[config.mk]
export PLATFORM = asap7
export DESIGN_NAME = mul_ra_controller_flat
export DESIGN_NICKNAME = d
export VERILOG_FILES = /design/src/rtl/mul_ra_controller_pkg.sv /design/src/rtl/mul_ra_controller_if.sv /design/src/rtl/mul_ra_controller_iter_cntr.sv /design/src/rtl/mul_ra_controller.sv /design/src/flat_wrapper.sv
export SDC_FILE = /design/constraint.sdc
export NUM_CORES = 1
export LEC_CHECK = 0
export ABC_AREA = 1
export CAP_MARGIN = 20
export CORE_ASPECT_RATIO = 1.4
export CORE_MARGIN = 1.2
export CORE_UTILIZATION = 30
export CORNER = BC
export CTS_CLUSTER_DIAMETER = 15
export DETAILED_ROUTE_END_ITERATION = 8
export DONT_BUFFER_PORTS = 1
export GPL_TIMING_DRIVEN = 0
export PLACE_DENSITY = 0.49
export SYNTH_ARGS = -nofsm -noshare
export SYNTH_HDL_FRONTEND = slang
export SYNTH_SLANG_ARGS = --single-unit
[constraint.sdc]
# times in ps, capacitances in fF
create_clock -name clk -period 225 [get_ports clk]
set_clock_uncertainty 20 [all_clocks]
set_input_delay 45 -clock clk [delete_from_list [all_inputs] [get_ports clk]]
set_output_delay 45 -clock clk [all_outputs]
set_load 5 [all_outputs]
[src/rtl/mul_ra_controller_pkg.sv]
// Shared types and constants for the repeated-addition multiplier controller.
package mul_ra_pkg;

    localparam int   CNT_W_DEF = 16;
    localparam logic OP_A      = 1'b0;
    localparam logic OP_B      = 1'b1;

    typedef enum logic [2:0] {
        ST_IDLE   = 3'd0,
        ST_LOAD_A = 3'd1,
        ST_LOAD_B = 3'd2,
        ST_ADD    = 3'd3,
        ST_DONE   = 3'd4,
        ST_ERR    = 3'd5
    } state_t;

endpackage

[src/rtl/mul_ra_controller_if.sv]
// Host/datapath handshake bundle between the controller and its surroundings.
interface mul_ra_controller_if #(
    parameter int CNT_W = 16
);
    logic             start;
    logic             abort;
    logic             eqz;
    logic             LdA;
    logic             LdB;
    logic             LdP;
    logic             clrP;
    logic             decB;
    logic             op_sel;
    logic             busy;
    logic             done;
    logic             err;
    logic [CNT_W-1:0] iter_count;

    modport master (
        output start, abort, eqz,
        input  LdA, LdB, LdP, clrP, decB, op_sel, busy, done, err, iter_count
    );

    modport slave (
        input  start, abort, eqz,
        output LdA, LdB, LdP, clrP, decB, op_sel, busy, done, err, iter_count
    );
endinterface

[src/rtl/mul_ra_controller_iter_cntr.sv]
// Saturating addition counter; o_term flags that the watchdog limit is reached.
module mul_ra_iter_cntr #(
    parameter int          CNT_W    = 16,
    parameter int unsigned MAX_ITER = 65535
) (
    input  logic             clk,
    input  logic             rst,
    input  logic             i_clr,
    input  logic             i_en,
    output logic [CNT_W-1:0] o_count,
    output logic             o_term
);
    localparam logic [CNT_W-1:0] MAX_C = CNT_W'(MAX_ITER);

    logic [CNT_W-1:0] r_count;
    logic             w_term;

    assign w_term  = (r_count == MAX_C);
    assign o_count = r_count;
    assign o_term  = w_term;

    // Count enabled additions; never step past the limit so the value cannot wrap.
    always_ff @(posedge clk) begin
        if (rst) begin
            r_count <= '0;
        end else if (i_clr) begin
            r_count <= '0;
        end else if (i_en && !w_term) begin
            r_count <= r_count + CNT_W'(1'b1);
        end else begin
            r_count <= r_count;
        end
    end
endmodule

[src/rtl/mul_ra_controller.sv]
// Sequencing FSM for the multiply-by-repeated-addition datapath.
module mul_ra_controller
    import mul_ra_pkg::*;
#(
    parameter int          CNT_W    = CNT_W_DEF,
    parameter int unsigned MAX_ITER = 65535
) (
    input  logic                clk,
    input  logic                rst,
    mul_ra_controller_if.slave  bus
);
    state_t           r_state;
    logic             r_lda;
    logic             r_ldb;
    logic             r_clrp;
    logic             r_op_sel;
    logic             r_busy;
    logic             r_done;
    logic             r_err;
    logic             w_accept;
    logic             w_add;
    logic             w_term;
    logic [CNT_W-1:0] w_count;

    assign w_accept = (r_state == ST_IDLE) && bus.start && !bus.abort;
    // Add strobes look at eqz in the same cycle so no addition happens once B is zero.
    assign w_add    = (r_state == ST_ADD) && !bus.eqz && !w_term;

    mul_ra_iter_cntr #(
        .CNT_W    (CNT_W),
        .MAX_ITER (MAX_ITER)
    ) u_iter_cntr (
        .clk     (clk),
        .rst     (rst),
        .i_clr   (w_accept),
        .i_en    (w_add),
        .o_count (w_count),
        .o_term  (w_term)
    );

    // State register together with the registered Moore-style outputs of the next state.
    always_ff @(posedge clk) begin
        if (rst) begin
            r_state  <= ST_IDLE;
            r_lda    <= 1'b0;
            r_ldb    <= 1'b0;
            r_clrp   <= 1'b0;
            r_op_sel <= 1'b0;
            r_busy   <= 1'b0;
            r_done   <= 1'b0;
            r_err    <= 1'b0;
        end else if (bus.abort && (r_state != ST_IDLE)) begin
            r_state  <= ST_IDLE;
            r_lda    <= 1'b0;
            r_ldb    <= 1'b0;
            r_clrp   <= 1'b0;
            r_op_sel <= 1'b0;
            r_busy   <= 1'b0;
            r_done   <= 1'b0;
            r_err    <= r_err;
        end else begin
            case (r_state)
                ST_IDLE: begin
                    if (w_accept) begin
                        r_state  <= ST_LOAD_A;
                        r_lda    <= 1'b1;
                        r_op_sel <= OP_A;
                        r_busy   <= 1'b1;
                        r_err    <= 1'b0;
                    end else begin
                        r_state  <= ST_IDLE;
                        r_lda    <= 1'b0;
                        r_op_sel <= 1'b0;
                        r_busy   <= 1'b0;
                        r_err    <= r_err;
                    end
                    r_ldb  <= 1'b0;
                    r_clrp <= 1'b0;
                    r_done <= 1'b0;
                end
                ST_LOAD_A: begin
                    r_state  <= ST_LOAD_B;
                    r_lda    <= 1'b0;
                    r_ldb    <= 1'b1;
                    r_clrp   <= 1'b1;
                    r_op_sel <= OP_B;
                    r_busy   <= 1'b1;
                    r_done   <= 1'b0;
                end
                ST_LOAD_B: begin
                    r_state  <= ST_ADD;
                    r_lda    <= 1'b0;
                    r_ldb    <= 1'b0;
                    r_clrp   <= 1'b0;
                    r_op_sel <= 1'b0;
                    r_busy   <= 1'b1;
                    r_done   <= 1'b0;
                end
                ST_ADD: begin
                    if (bus.eqz) begin
                        r_state <= ST_DONE;
                        r_done  <= 1'b1;
                    end else if (w_term) begin
                        r_state <= ST_ERR;
                        r_done  <= 1'b1;
                        r_err   <= 1'b1;
                    end else begin
                        r_state <= ST_ADD;
                        r_done  <= 1'b0;
                    end
                    r_lda    <= 1'b0;
                    r_ldb    <= 1'b0;
                    r_clrp   <= 1'b0;
                    r_op_sel <= 1'b0;
                    r_busy   <= 1'b1;
                end
                ST_DONE, ST_ERR: begin
                    r_state  <= ST_IDLE;
                    r_lda    <= 1'b0;
                    r_ldb    <= 1'b0;
                    r_clrp   <= 1'b0;
                    r_op_sel <= 1'b0;
                    r_busy   <= 1'b0;
                    r_done   <= 1'b0;
                end
                default: begin
                    r_state  <= ST_IDLE;
                    r_lda    <= 1'b0;
                    r_ldb    <= 1'b0;
                    r_clrp   <= 1'b0;
                    r_op_sel <= 1'b0;
                    r_busy   <= 1'b0;
                    r_done   <= 1'b0;
                    r_err    <= 1'b0;
                end
            endcase
        end
    end

    assign bus.LdA        = r_lda;
    assign bus.LdB        = r_ldb;
    assign bus.clrP       = r_clrp;
    assign bus.op_sel     = r_op_sel;
    assign bus.busy       = r_busy;
    assign bus.done       = r_done;
    assign bus.err        = r_err;
    assign bus.LdP        = w_add;
    assign bus.decB       = w_add;
    assign bus.iter_count = w_count;
endmodule

[src/flat_wrapper.sv]
// flat-port wrapper written by rule: the top's interface ports become plain ports
module mul_ra_controller_flat import mul_ra_pkg::*;
#(
    parameter int          CNT_W    = CNT_W_DEF,
    parameter int unsigned MAX_ITER = 65535
)
  (clk, rst, bus_start, bus_abort, bus_eqz, bus_LdA, bus_LdB, bus_LdP, bus_clrP, bus_decB, bus_op_sel, bus_busy, bus_done, bus_err, bus_iter_count);
  mul_ra_controller_if #(.CNT_W(CNT_W)) bus_i ();
  input  logic clk;
  input  logic rst;
  input wire logic [$bits(bus_i.start)-1:0] bus_start;
  input wire logic [$bits(bus_i.abort)-1:0] bus_abort;
  input wire logic [$bits(bus_i.eqz)-1:0] bus_eqz;
  output wire logic [$bits(bus_i.LdA)-1:0] bus_LdA;
  output wire logic [$bits(bus_i.LdB)-1:0] bus_LdB;
  output wire logic [$bits(bus_i.LdP)-1:0] bus_LdP;
  output wire logic [$bits(bus_i.clrP)-1:0] bus_clrP;
  output wire logic [$bits(bus_i.decB)-1:0] bus_decB;
  output wire logic [$bits(bus_i.op_sel)-1:0] bus_op_sel;
  output wire logic [$bits(bus_i.busy)-1:0] bus_busy;
  output wire logic [$bits(bus_i.done)-1:0] bus_done;
  output wire logic [$bits(bus_i.err)-1:0] bus_err;
  output wire logic [$bits(bus_i.iter_count)-1:0] bus_iter_count;
  assign bus_i.start = bus_start;
  assign bus_i.abort = bus_abort;
  assign bus_i.eqz = bus_eqz;
  assign bus_LdA = bus_i.LdA;
  assign bus_LdB = bus_i.LdB;
  assign bus_LdP = bus_i.LdP;
  assign bus_clrP = bus_i.clrP;
  assign bus_decB = bus_i.decB;
  assign bus_op_sel = bus_i.op_sel;
  assign bus_busy = bus_i.busy;
  assign bus_done = bus_i.done;
  assign bus_err = bus_i.err;
  assign bus_iter_count = bus_i.iter_count;
  mul_ra_controller #(.CNT_W(CNT_W), .MAX_ITER(MAX_ITER)) u_core (.clk(clk), .rst(rst), .bus(bus_i));
endmodule
== Yosys cells after proc, flatten, opt, wreduce, memory -nomap -nowiden ==
Index checks and enable logic that the tools add are counted.
Widths: inputs -> output; s select.
Storage, ports and cells
  register bits: 24
  input port bits: 5
  output and inout bits: 25
  word-level logic and storage cells: 52
Operators by class
  add/sub/neg operators: 1
  equal/unequal tests: 9
  mux-type cells: 13
  bitwise logic cells: 4
  reduce and logical (&&, ||, !) cells: 18
Operator list (count)
  $add 16x1->16 const B: 1
  $eq 16x16->1 const B: 1
  $pmux 3 s4: 1
  $reduce_or 3->1: 3
  $mux 1: 8
  $eq 3x2->1 const B: 2
  $eq 3x3->1 const B: 2
  $logic_and 1x1->1: 6
  $mux 3: 2
  $ne 2x2->1 const B: 3
  $reduce_and 5->1: 1
  $not 1->1: 4
  $reduce_or 2->1: 2
  $reduce_or 4->1: 1
  $eq 3x1->1 const B: 1
  $logic_not 1->1: 3
  $logic_not 3->1: 1
  $pmux 1 s3: 1
  $reduce_bool 3->1: 1
  $pmux 1 s2: 1

== Depth between registers and ports, before layout ==
Gate-level depths: netlist (run 1).
  depth in word-level cells: 5
  mapped depth: 9
  mapped depth without buffers: 8

== By module ==
A second synthesis (run 1) with hierarchy kept.
Second synthesis, totals
  cell total of the unflattened synthesis: 205
  area, all modules: 24.319 µm²
Modules (own cells, without submodules)
  mul_ra_iter_cntr: instances 1, cells an instance 141, area an instance 16.709 µm²
  mul_ra_controller: instances 1, cells an instance 64, area an instance 7.611 µm²

== Worst setup path after synthesis (run 1) ==
Ideal clock, no wire load.
  path type: reg-to-output
  start: register u_core.u_iter_cntr.r_count[1], in the netlist u_core.u_iter_cntr.o_count[1]
  end: output bus_decB
  arrival time: 174.8 ps
  data required time: 160.0 ps
  path slack: -14.8 ps
  stages on the path, launching flop included: 8
  path buffers: 3
  path through: DFFHQNx1 NOR2x2 NAND2x2 NOR2x2 AOI21x1 BUFx6f BUFx12f BUFx2
Between the ends
  cells in the longest elaborated chain, start to end: 3
RTL lines
  start: declaration: RTL line mul_ra_controller_iter_cntr.sv:15  | logic [CNT_W-1:0] r_count;
  start signal: assignment: RTL line mul_ra_controller_iter_cntr.sv:29  | r_count <= r_count + CNT_W'(1'b1);
  start signal: assignment: RTL line mul_ra_controller_iter_cntr.sv:31  | r_count <= r_count;
  $eq 16x16->1: RTL line mul_ra_controller_iter_cntr.sv:18  | assign w_term = (r_count == MAX_C);
  $logic_not 1->1: RTL line mul_ra_controller.sv:27  | assign w_add = (r_state == ST_ADD) && !bus.eqz && !w_term;
  $logic_and 1x1->1: RTL line mul_ra_controller.sv:27
  end: declaration: RTL line flat_wrapper.sv:18  | output wire logic [$bits(bus_i.decB)-1:0] bus_decB;
No other way between the ends.

== Final worst setup path (run 1) ==
  start: register u_core.r_state[2]
  end: output bus_decB
Between the ends
  cells in the longest elaborated chain, start to end: 3
RTL lines
  start: declaration: RTL line mul_ra_controller.sv:12  | state_t r_state;
  start signal: assignment: RTL line mul_ra_controller.sv:44  | r_state <= ST_IDLE;
  start signal: assignment: RTL line mul_ra_controller.sv:53  | r_state <= ST_IDLE;
  start signal: assignment: RTL line mul_ra_controller.sv:65  | r_state <= ST_LOAD_A;
  $eq 3x2->1: RTL line mul_ra_controller.sv:27
  $logic_and 1x1->1 (2 in series): RTL line mul_ra_controller.sv:27
No other way between the ends.

==> impl_metrics.ini, run 1 <==
[placement]
place.port_buffers = 0
place_area_um2 = 24.0
place_congestion = 0.535
place_ws_ps = -22.6
dp_hpwl_um = 314

[setup_path]
required_ps = 160
path_buf_inv = 4
crit_chain = INVx2 > NOR2x1 > AND3x4 > INVx2 > AOI21x1 > BUFx12f > BUFx12f
slowest_stage = DFFHQNx2
crit_fanout = 6
crit_path_max_incr_delay_ps = 49
crit_family = flip-flops
arrival_ps = 184
crit_path_end_kind = primary output
critical_path_class = flop to primary output
cp-start-kind = flop

[route]
first_pass_iters = 3
antenna_left = 0
drt-total-wl_um = 433
wl_m4_um = 41
wire_per_inst_um = 1.48
first_iter_violations = 27
viasPerCell = 5.26
wl_m2_um = 152
vias = 1535
wl_m3_um = 224
drcViolationCount = 0

[logic_synthesis]
ys_warn_count = 1
ys_ff_latch = 24
ys.flop_type = DFFHQNx1
postSynthCellCount = 181
syn_area_um2 = 21.7
syn-num-nets = 186
ys_types = 23
yosysSeqAreaShare_pct = 32.3
syn_avg_cell_area_um2 = 0.120
synthArstFlopShare_pct = 0

[run_status]
violations = negative setup slack
status = complete, but fails checks

[timing]
period_share_pct = 111
maxSlewHeadroom_pct = 81.8
tns_ps = -35.1
fin_crit_ps = 249
hold_viol_final = 0
setup_viol = 2
worst_slew_pin_slew_ps = 58.2
drv_slew = 0
rsz0062_at_grt = yes
worst_slack_ps = -24.4
clock.fmax_mhz = 4010

[floorplan]
fp.dieH_um = 12.5
dieArea_um2 = 119
start_util_pct = 31.2
rows = 36
core_um2 = 69.3
io-pin-count = 30
die_w_um = 9.58

[clock_tree]
cts_tree = done
clock_path_buffers = 2
cts_root_buf = BUFx2
cts_buffers = 3
clock_latency_ps = 38
clk_pin_slew_worst_paths_ps = 33
htreeDepth = 1
cts_sinks = 24

[pwr]
p_total_w = 0.000287
ir_drop_v = 0.00261
leakagePower_nw = 18.3
cellPowerDensity_nw_per_um2 = 10400

[final_layout]
area_delta_synth_final_pct = 26.7
layout_common_cells = INVx1 (32), BUFx3 (32), NAND2x1 (24), DFFHQNx1 (23)
drive_above_1_share_pct = 34.1
final_cell_area_um2 = 27.4
diodes = 0
fin_nets = 226
final_core_util_pct = 39.6

[grt]
grt-ovfl-total = 0
grt_use_total_pct = 4.55
grt_pass1_vias = 1542
grt_pass1_wl_um = 693
grt_max_degree = 15

[worst_hold_path]
min_path_type = primary input to flop

[flow_run]
maxCapViolations = 0
[Yosys cell counts (4+ instances only)]
cell type,count,area share [%]
DFFHQNx1,24,32
NAND2x1,24,9.7
OAI21x1,7,3.8
NAND3x1,5,3.7
AND2x2,6,2.4
AO21x1,4,1.6
AOI21x1,19,10
NOR2x1,20,8.1
XOR2x2,7,5.2
AND3x1,9,3.6
INVx1,34,6.9
[power by group]
part | switching, W | internal (W) | total [W] | leakage, nW
Sequential | 0.00000159 | 0.000165 | 0.000167 | 4.00
Combinational | 0.0000255 | 0.0000180 | 0.0000434 | 14.2
Clock | 0.0000554 | 0.0000211 | 0.0000765 | 0.179
Total | 0.0000825 | 0.000204 | 0.000287 | 18.3
[layer usage]
layer | vias to the layer above | share of wire [%] | track usage, %
M2 | 824 | 35 | 8.69
M6 | 0 | 0 | 0
M1 | 639 | - | -
M7 | - | 0 | 0
M3 | 58 | 52 | 10.1
M4 | 14 | 9.5 | 1.86
M5 | 0 | 3.5 | 1.24
[kinds of logic (layout without fill, tap and decap cells)]
family	count (synthesis)	after routing	share of synthesized area [%]
buf+inv	41	80	10.5
flops	24	24	32.3
xor+xnor	7	7	5.19
simple gates	74	74	33.9
compound gates	35	35	18.1
[repair_timing]
item | 4_1_cts | 5_1_grt
cloned | 1 | 0
endpoints found under the setup margin | 5 | 13
endpoints found under the hold margin | 8 | 0
pin swaps | 7 | 3
gates resized for setup | 5 | 2
setup buffers | 26 | 5
hold buffers | 4 | 0
[cell type report]
cell class,count,area [um2]
Inverter,35,1.60
Fill cell,366,41.8
Buffer,5,0.758
Sequential cell,24,7.01
Clock buffer,3,0.219
Clock inverter,1,0.0729
Multi-Input combinational cell,116,12.6
Timing Repair Buffer,36,3.11
Tap cell,72,2.10
[per-stage QoR]
| step | std cells | hold slack [ps] |
|---|---|---|
| final | 292 | 2.75 |
| after global routing | 292 | 1.41 |
| after CTS | 288 | 3.68 |
| after detailed placement | 253 | 16.2 |
| after global placement | 253 | 16.0 |
| after floorplan | 181 | 15.1 |
[registers in the layout (all words and copies together), names as in the netlist]
name	cells
u_core.u_iter_cntr.o_count	16
u_core.bus.err	1
u_core.r_state	3
u_core.bus.done	1
u_core.bus.LdA	1
u_core.bus.busy	1
u_core.bus.LdB	1
[worst paths after layout]
path | start | end | slack, ps | cells after the start
worst max register to register | u_core.r_state[2] | u_core.u_iter_cntr.o_count[4] | 6 | 10
worst min register to register | u_core.bus.err | u_core.bus.err | 29 | 2
worst min-delay path | bus_start | u_core.bus.LdA | 3 | 2
worst max-delay path | u_core.r_state[2] | bus_decB | -24 | 7
No activity file was read; power rests on OpenSTA's default activity.
==> run 2, diff against run 1 <==
- CELL_PAD_IN_SITES_DETAIL_PLACEMENT: default -> 1
- CELL_PAD_IN_SITES_GLOBAL_PLACEMENT: default -> 1
- PLACE_DENSITY: 0.49 -> 0.58
==> impl_metrics.ini, run 2 (synthesized netlist as in run 1, its figures left out) <==
[floorplan]
dieArea_um2 = 119
fp.dieH_um = 12.5
core_um2 = 69.3
start_util_pct = 31.2
die_w_um = 9.58
rows = 36
io-pin-count = 30

[final_layout]
diodes = 0
multi_input_area_um2 = 12.6
fin_nets = 212
area_delta_synth_final_pct = 21.9
final_common_cell = INVx1
fillCellCount = 439
layout_common_cells = INVx1 (32), NAND2x1 (24), DFFHQNx1 (23), AOI21x1 (19), NOR2x1 (18)
seqCellArea_um2 = 7.01
largest_reg_flops = 16
drive_above_1_share_pct = 30.1

[pwr]
leakagePower_nw = 16.8
p_total_w = 0.000290
ir_drop_v = 0.00238
cellPowerDensity_nw_per_um2 = 11000

[grt]
grt_pass1_wl_um = 731
grt_use_total_pct = 4.95
grt-ovfl-total = 0
grt_pass1_vias = 1571
grt_max_degree = 14

[clock_tree]
clock_path_buffers = 2
cts_buffers = 3
cts_root_buf = BUFx2
clock_latency_ps = 37
clk_pin_slew_worst_paths_ps = 32
cts_sinks = 24
cts_tree = done
htreeDepth = 1

[flow_run]
maxCapViolations = 0

[route]
wire_per_inst_um = 1.68
first_iter_violations = 11
first_pass_iters = 4
vias = 1464
antenna_left = 0
viasPerCell = 5.27
drcViolationCount = 0
drt-total-wl_um = 466

[timing]
period_share_pct = 113
fin_crit_ps = 255
tns_ps = -45.4
drv_slew = 0
worst_slew_pin_slew_ps = 58.4
clock.fmax_mhz = 3920
rsz0062_at_grt = yes
setup_viol = 2
hold_viol_final = 0
maxSlewHeadroom_pct = 81.7
worst_slack_ps = -30.2

[setup_path]
cp-start-kind = flop
required_ps = 160
crit_fanout = 6
crit_path_end_kind = primary output
slowest_stage = DFFHQNx2
critical_path_class = flop to primary output
crit_chain = INVx2 > NOR2x2 > AND3x4 > INVx2 > AOI21x1 > BUFx12f > BUFx12f
crit_path_max_incr_delay_ps = 53
arrival_ps = 190

[run_status]
status = complete, but fails checks
violations = negative setup slack

[placement]
place.port_buffers = 0
dp_hpwl_um = 343
place_congestion = 0.535

[worst_hold_path]
min_path_type = primary input to flop
## run 2: cell count changes in the layout (fill, tap and decap cells not counted)
cell,delta
BUFx3,-16
BUFx4f,+1
BUFx6f,+1
INVx3,-1
INVx5,+1
NOR2x1,-1
NOR2x2,+1
## run 2: where the power goes
group | leakage, nW | internal, W | switching (W)
clock | 0.217 | 0.0000290 | 0.0000529
combinational | 12.6 | 0.0000158 | 0.0000242
sequential | 4.00 | 0.000165 | 0.00000275
## run 2: layer usage
layer	track usage, %	part of all wire (%)	up-vias	wire [um]
M6	0	0	0	0
M4	2.35	9.4	11	44
M2	8.15	32	790	151
M1	-	-	611	-
M7	0	0	-	0
M5	0.780	1.7	0	8
M3	12.3	56	52	262
## run 2: worst paths after layout
kind / start / endpoint / slack [ps] / depth (start not counted)
worst max-delay path: u_core.r_state[2] / bus_decB / -30 / 7
worst min-delay path: bus_start / u_core.bus.LdA / 5 / 2
worst max register to register: u_core.r_state[2] / u_core.u_iter_cntr.o_count[4] / 7 / 7
worst min register to register: u_core.u_iter_cntr.o_count[15] / u_core.u_iter_cntr.o_count[15] / 24 / 1
## run 2: metrics by stage
step / setup WS [ps] / cell area [um2] / hold WS, ps / util, % / instances
after global placement: -24.0 / 24.0 / 16.1 / 34.6 / 253
final: -30.2 / 26.4 / 4.70 / 38.1 / 278
after CTS: -38.7 / 26.3 / 8.43 / 38.0 / 277
after floorplan: -7.85 / 21.9 / 15.1 / - / 181
after detailed placement: -26.8 / 24.0 / 17.0 / 34.6 / 253
after global routing: -38.3 / 26.4 / 3.63 / 38.1 / 278
## run 2: area by class of cell
cell class / count / share of cell area, %
plain buffers: 5 / 2.87
clock buffers: 4 / 1.27
inverters: 35 / 6.13
multi-input cells: 116 / 47.8
flip-flops and latches: 24 / 26.6
well taps: 72 / 7.96
repair buffers: 21 / 7.02
repair inverters: 1 / 0.331
## run 2: repair_timing
item,in CTS,in global routing
hold buffers,4,0
endpoints found under the hold margin,8,0
endpoints found under the setup margin,6,13
setup buffers,14,2
pin swaps,3,0
gates cloned,2,0
resized for setup,12,1
## run 2: worst max-delay path: cells and delay by family, from the launching register on
kind	cells	cell delay, ps
buf+inv	4	49
compound gates	1	15
simple gates	2	31
flops	1	53
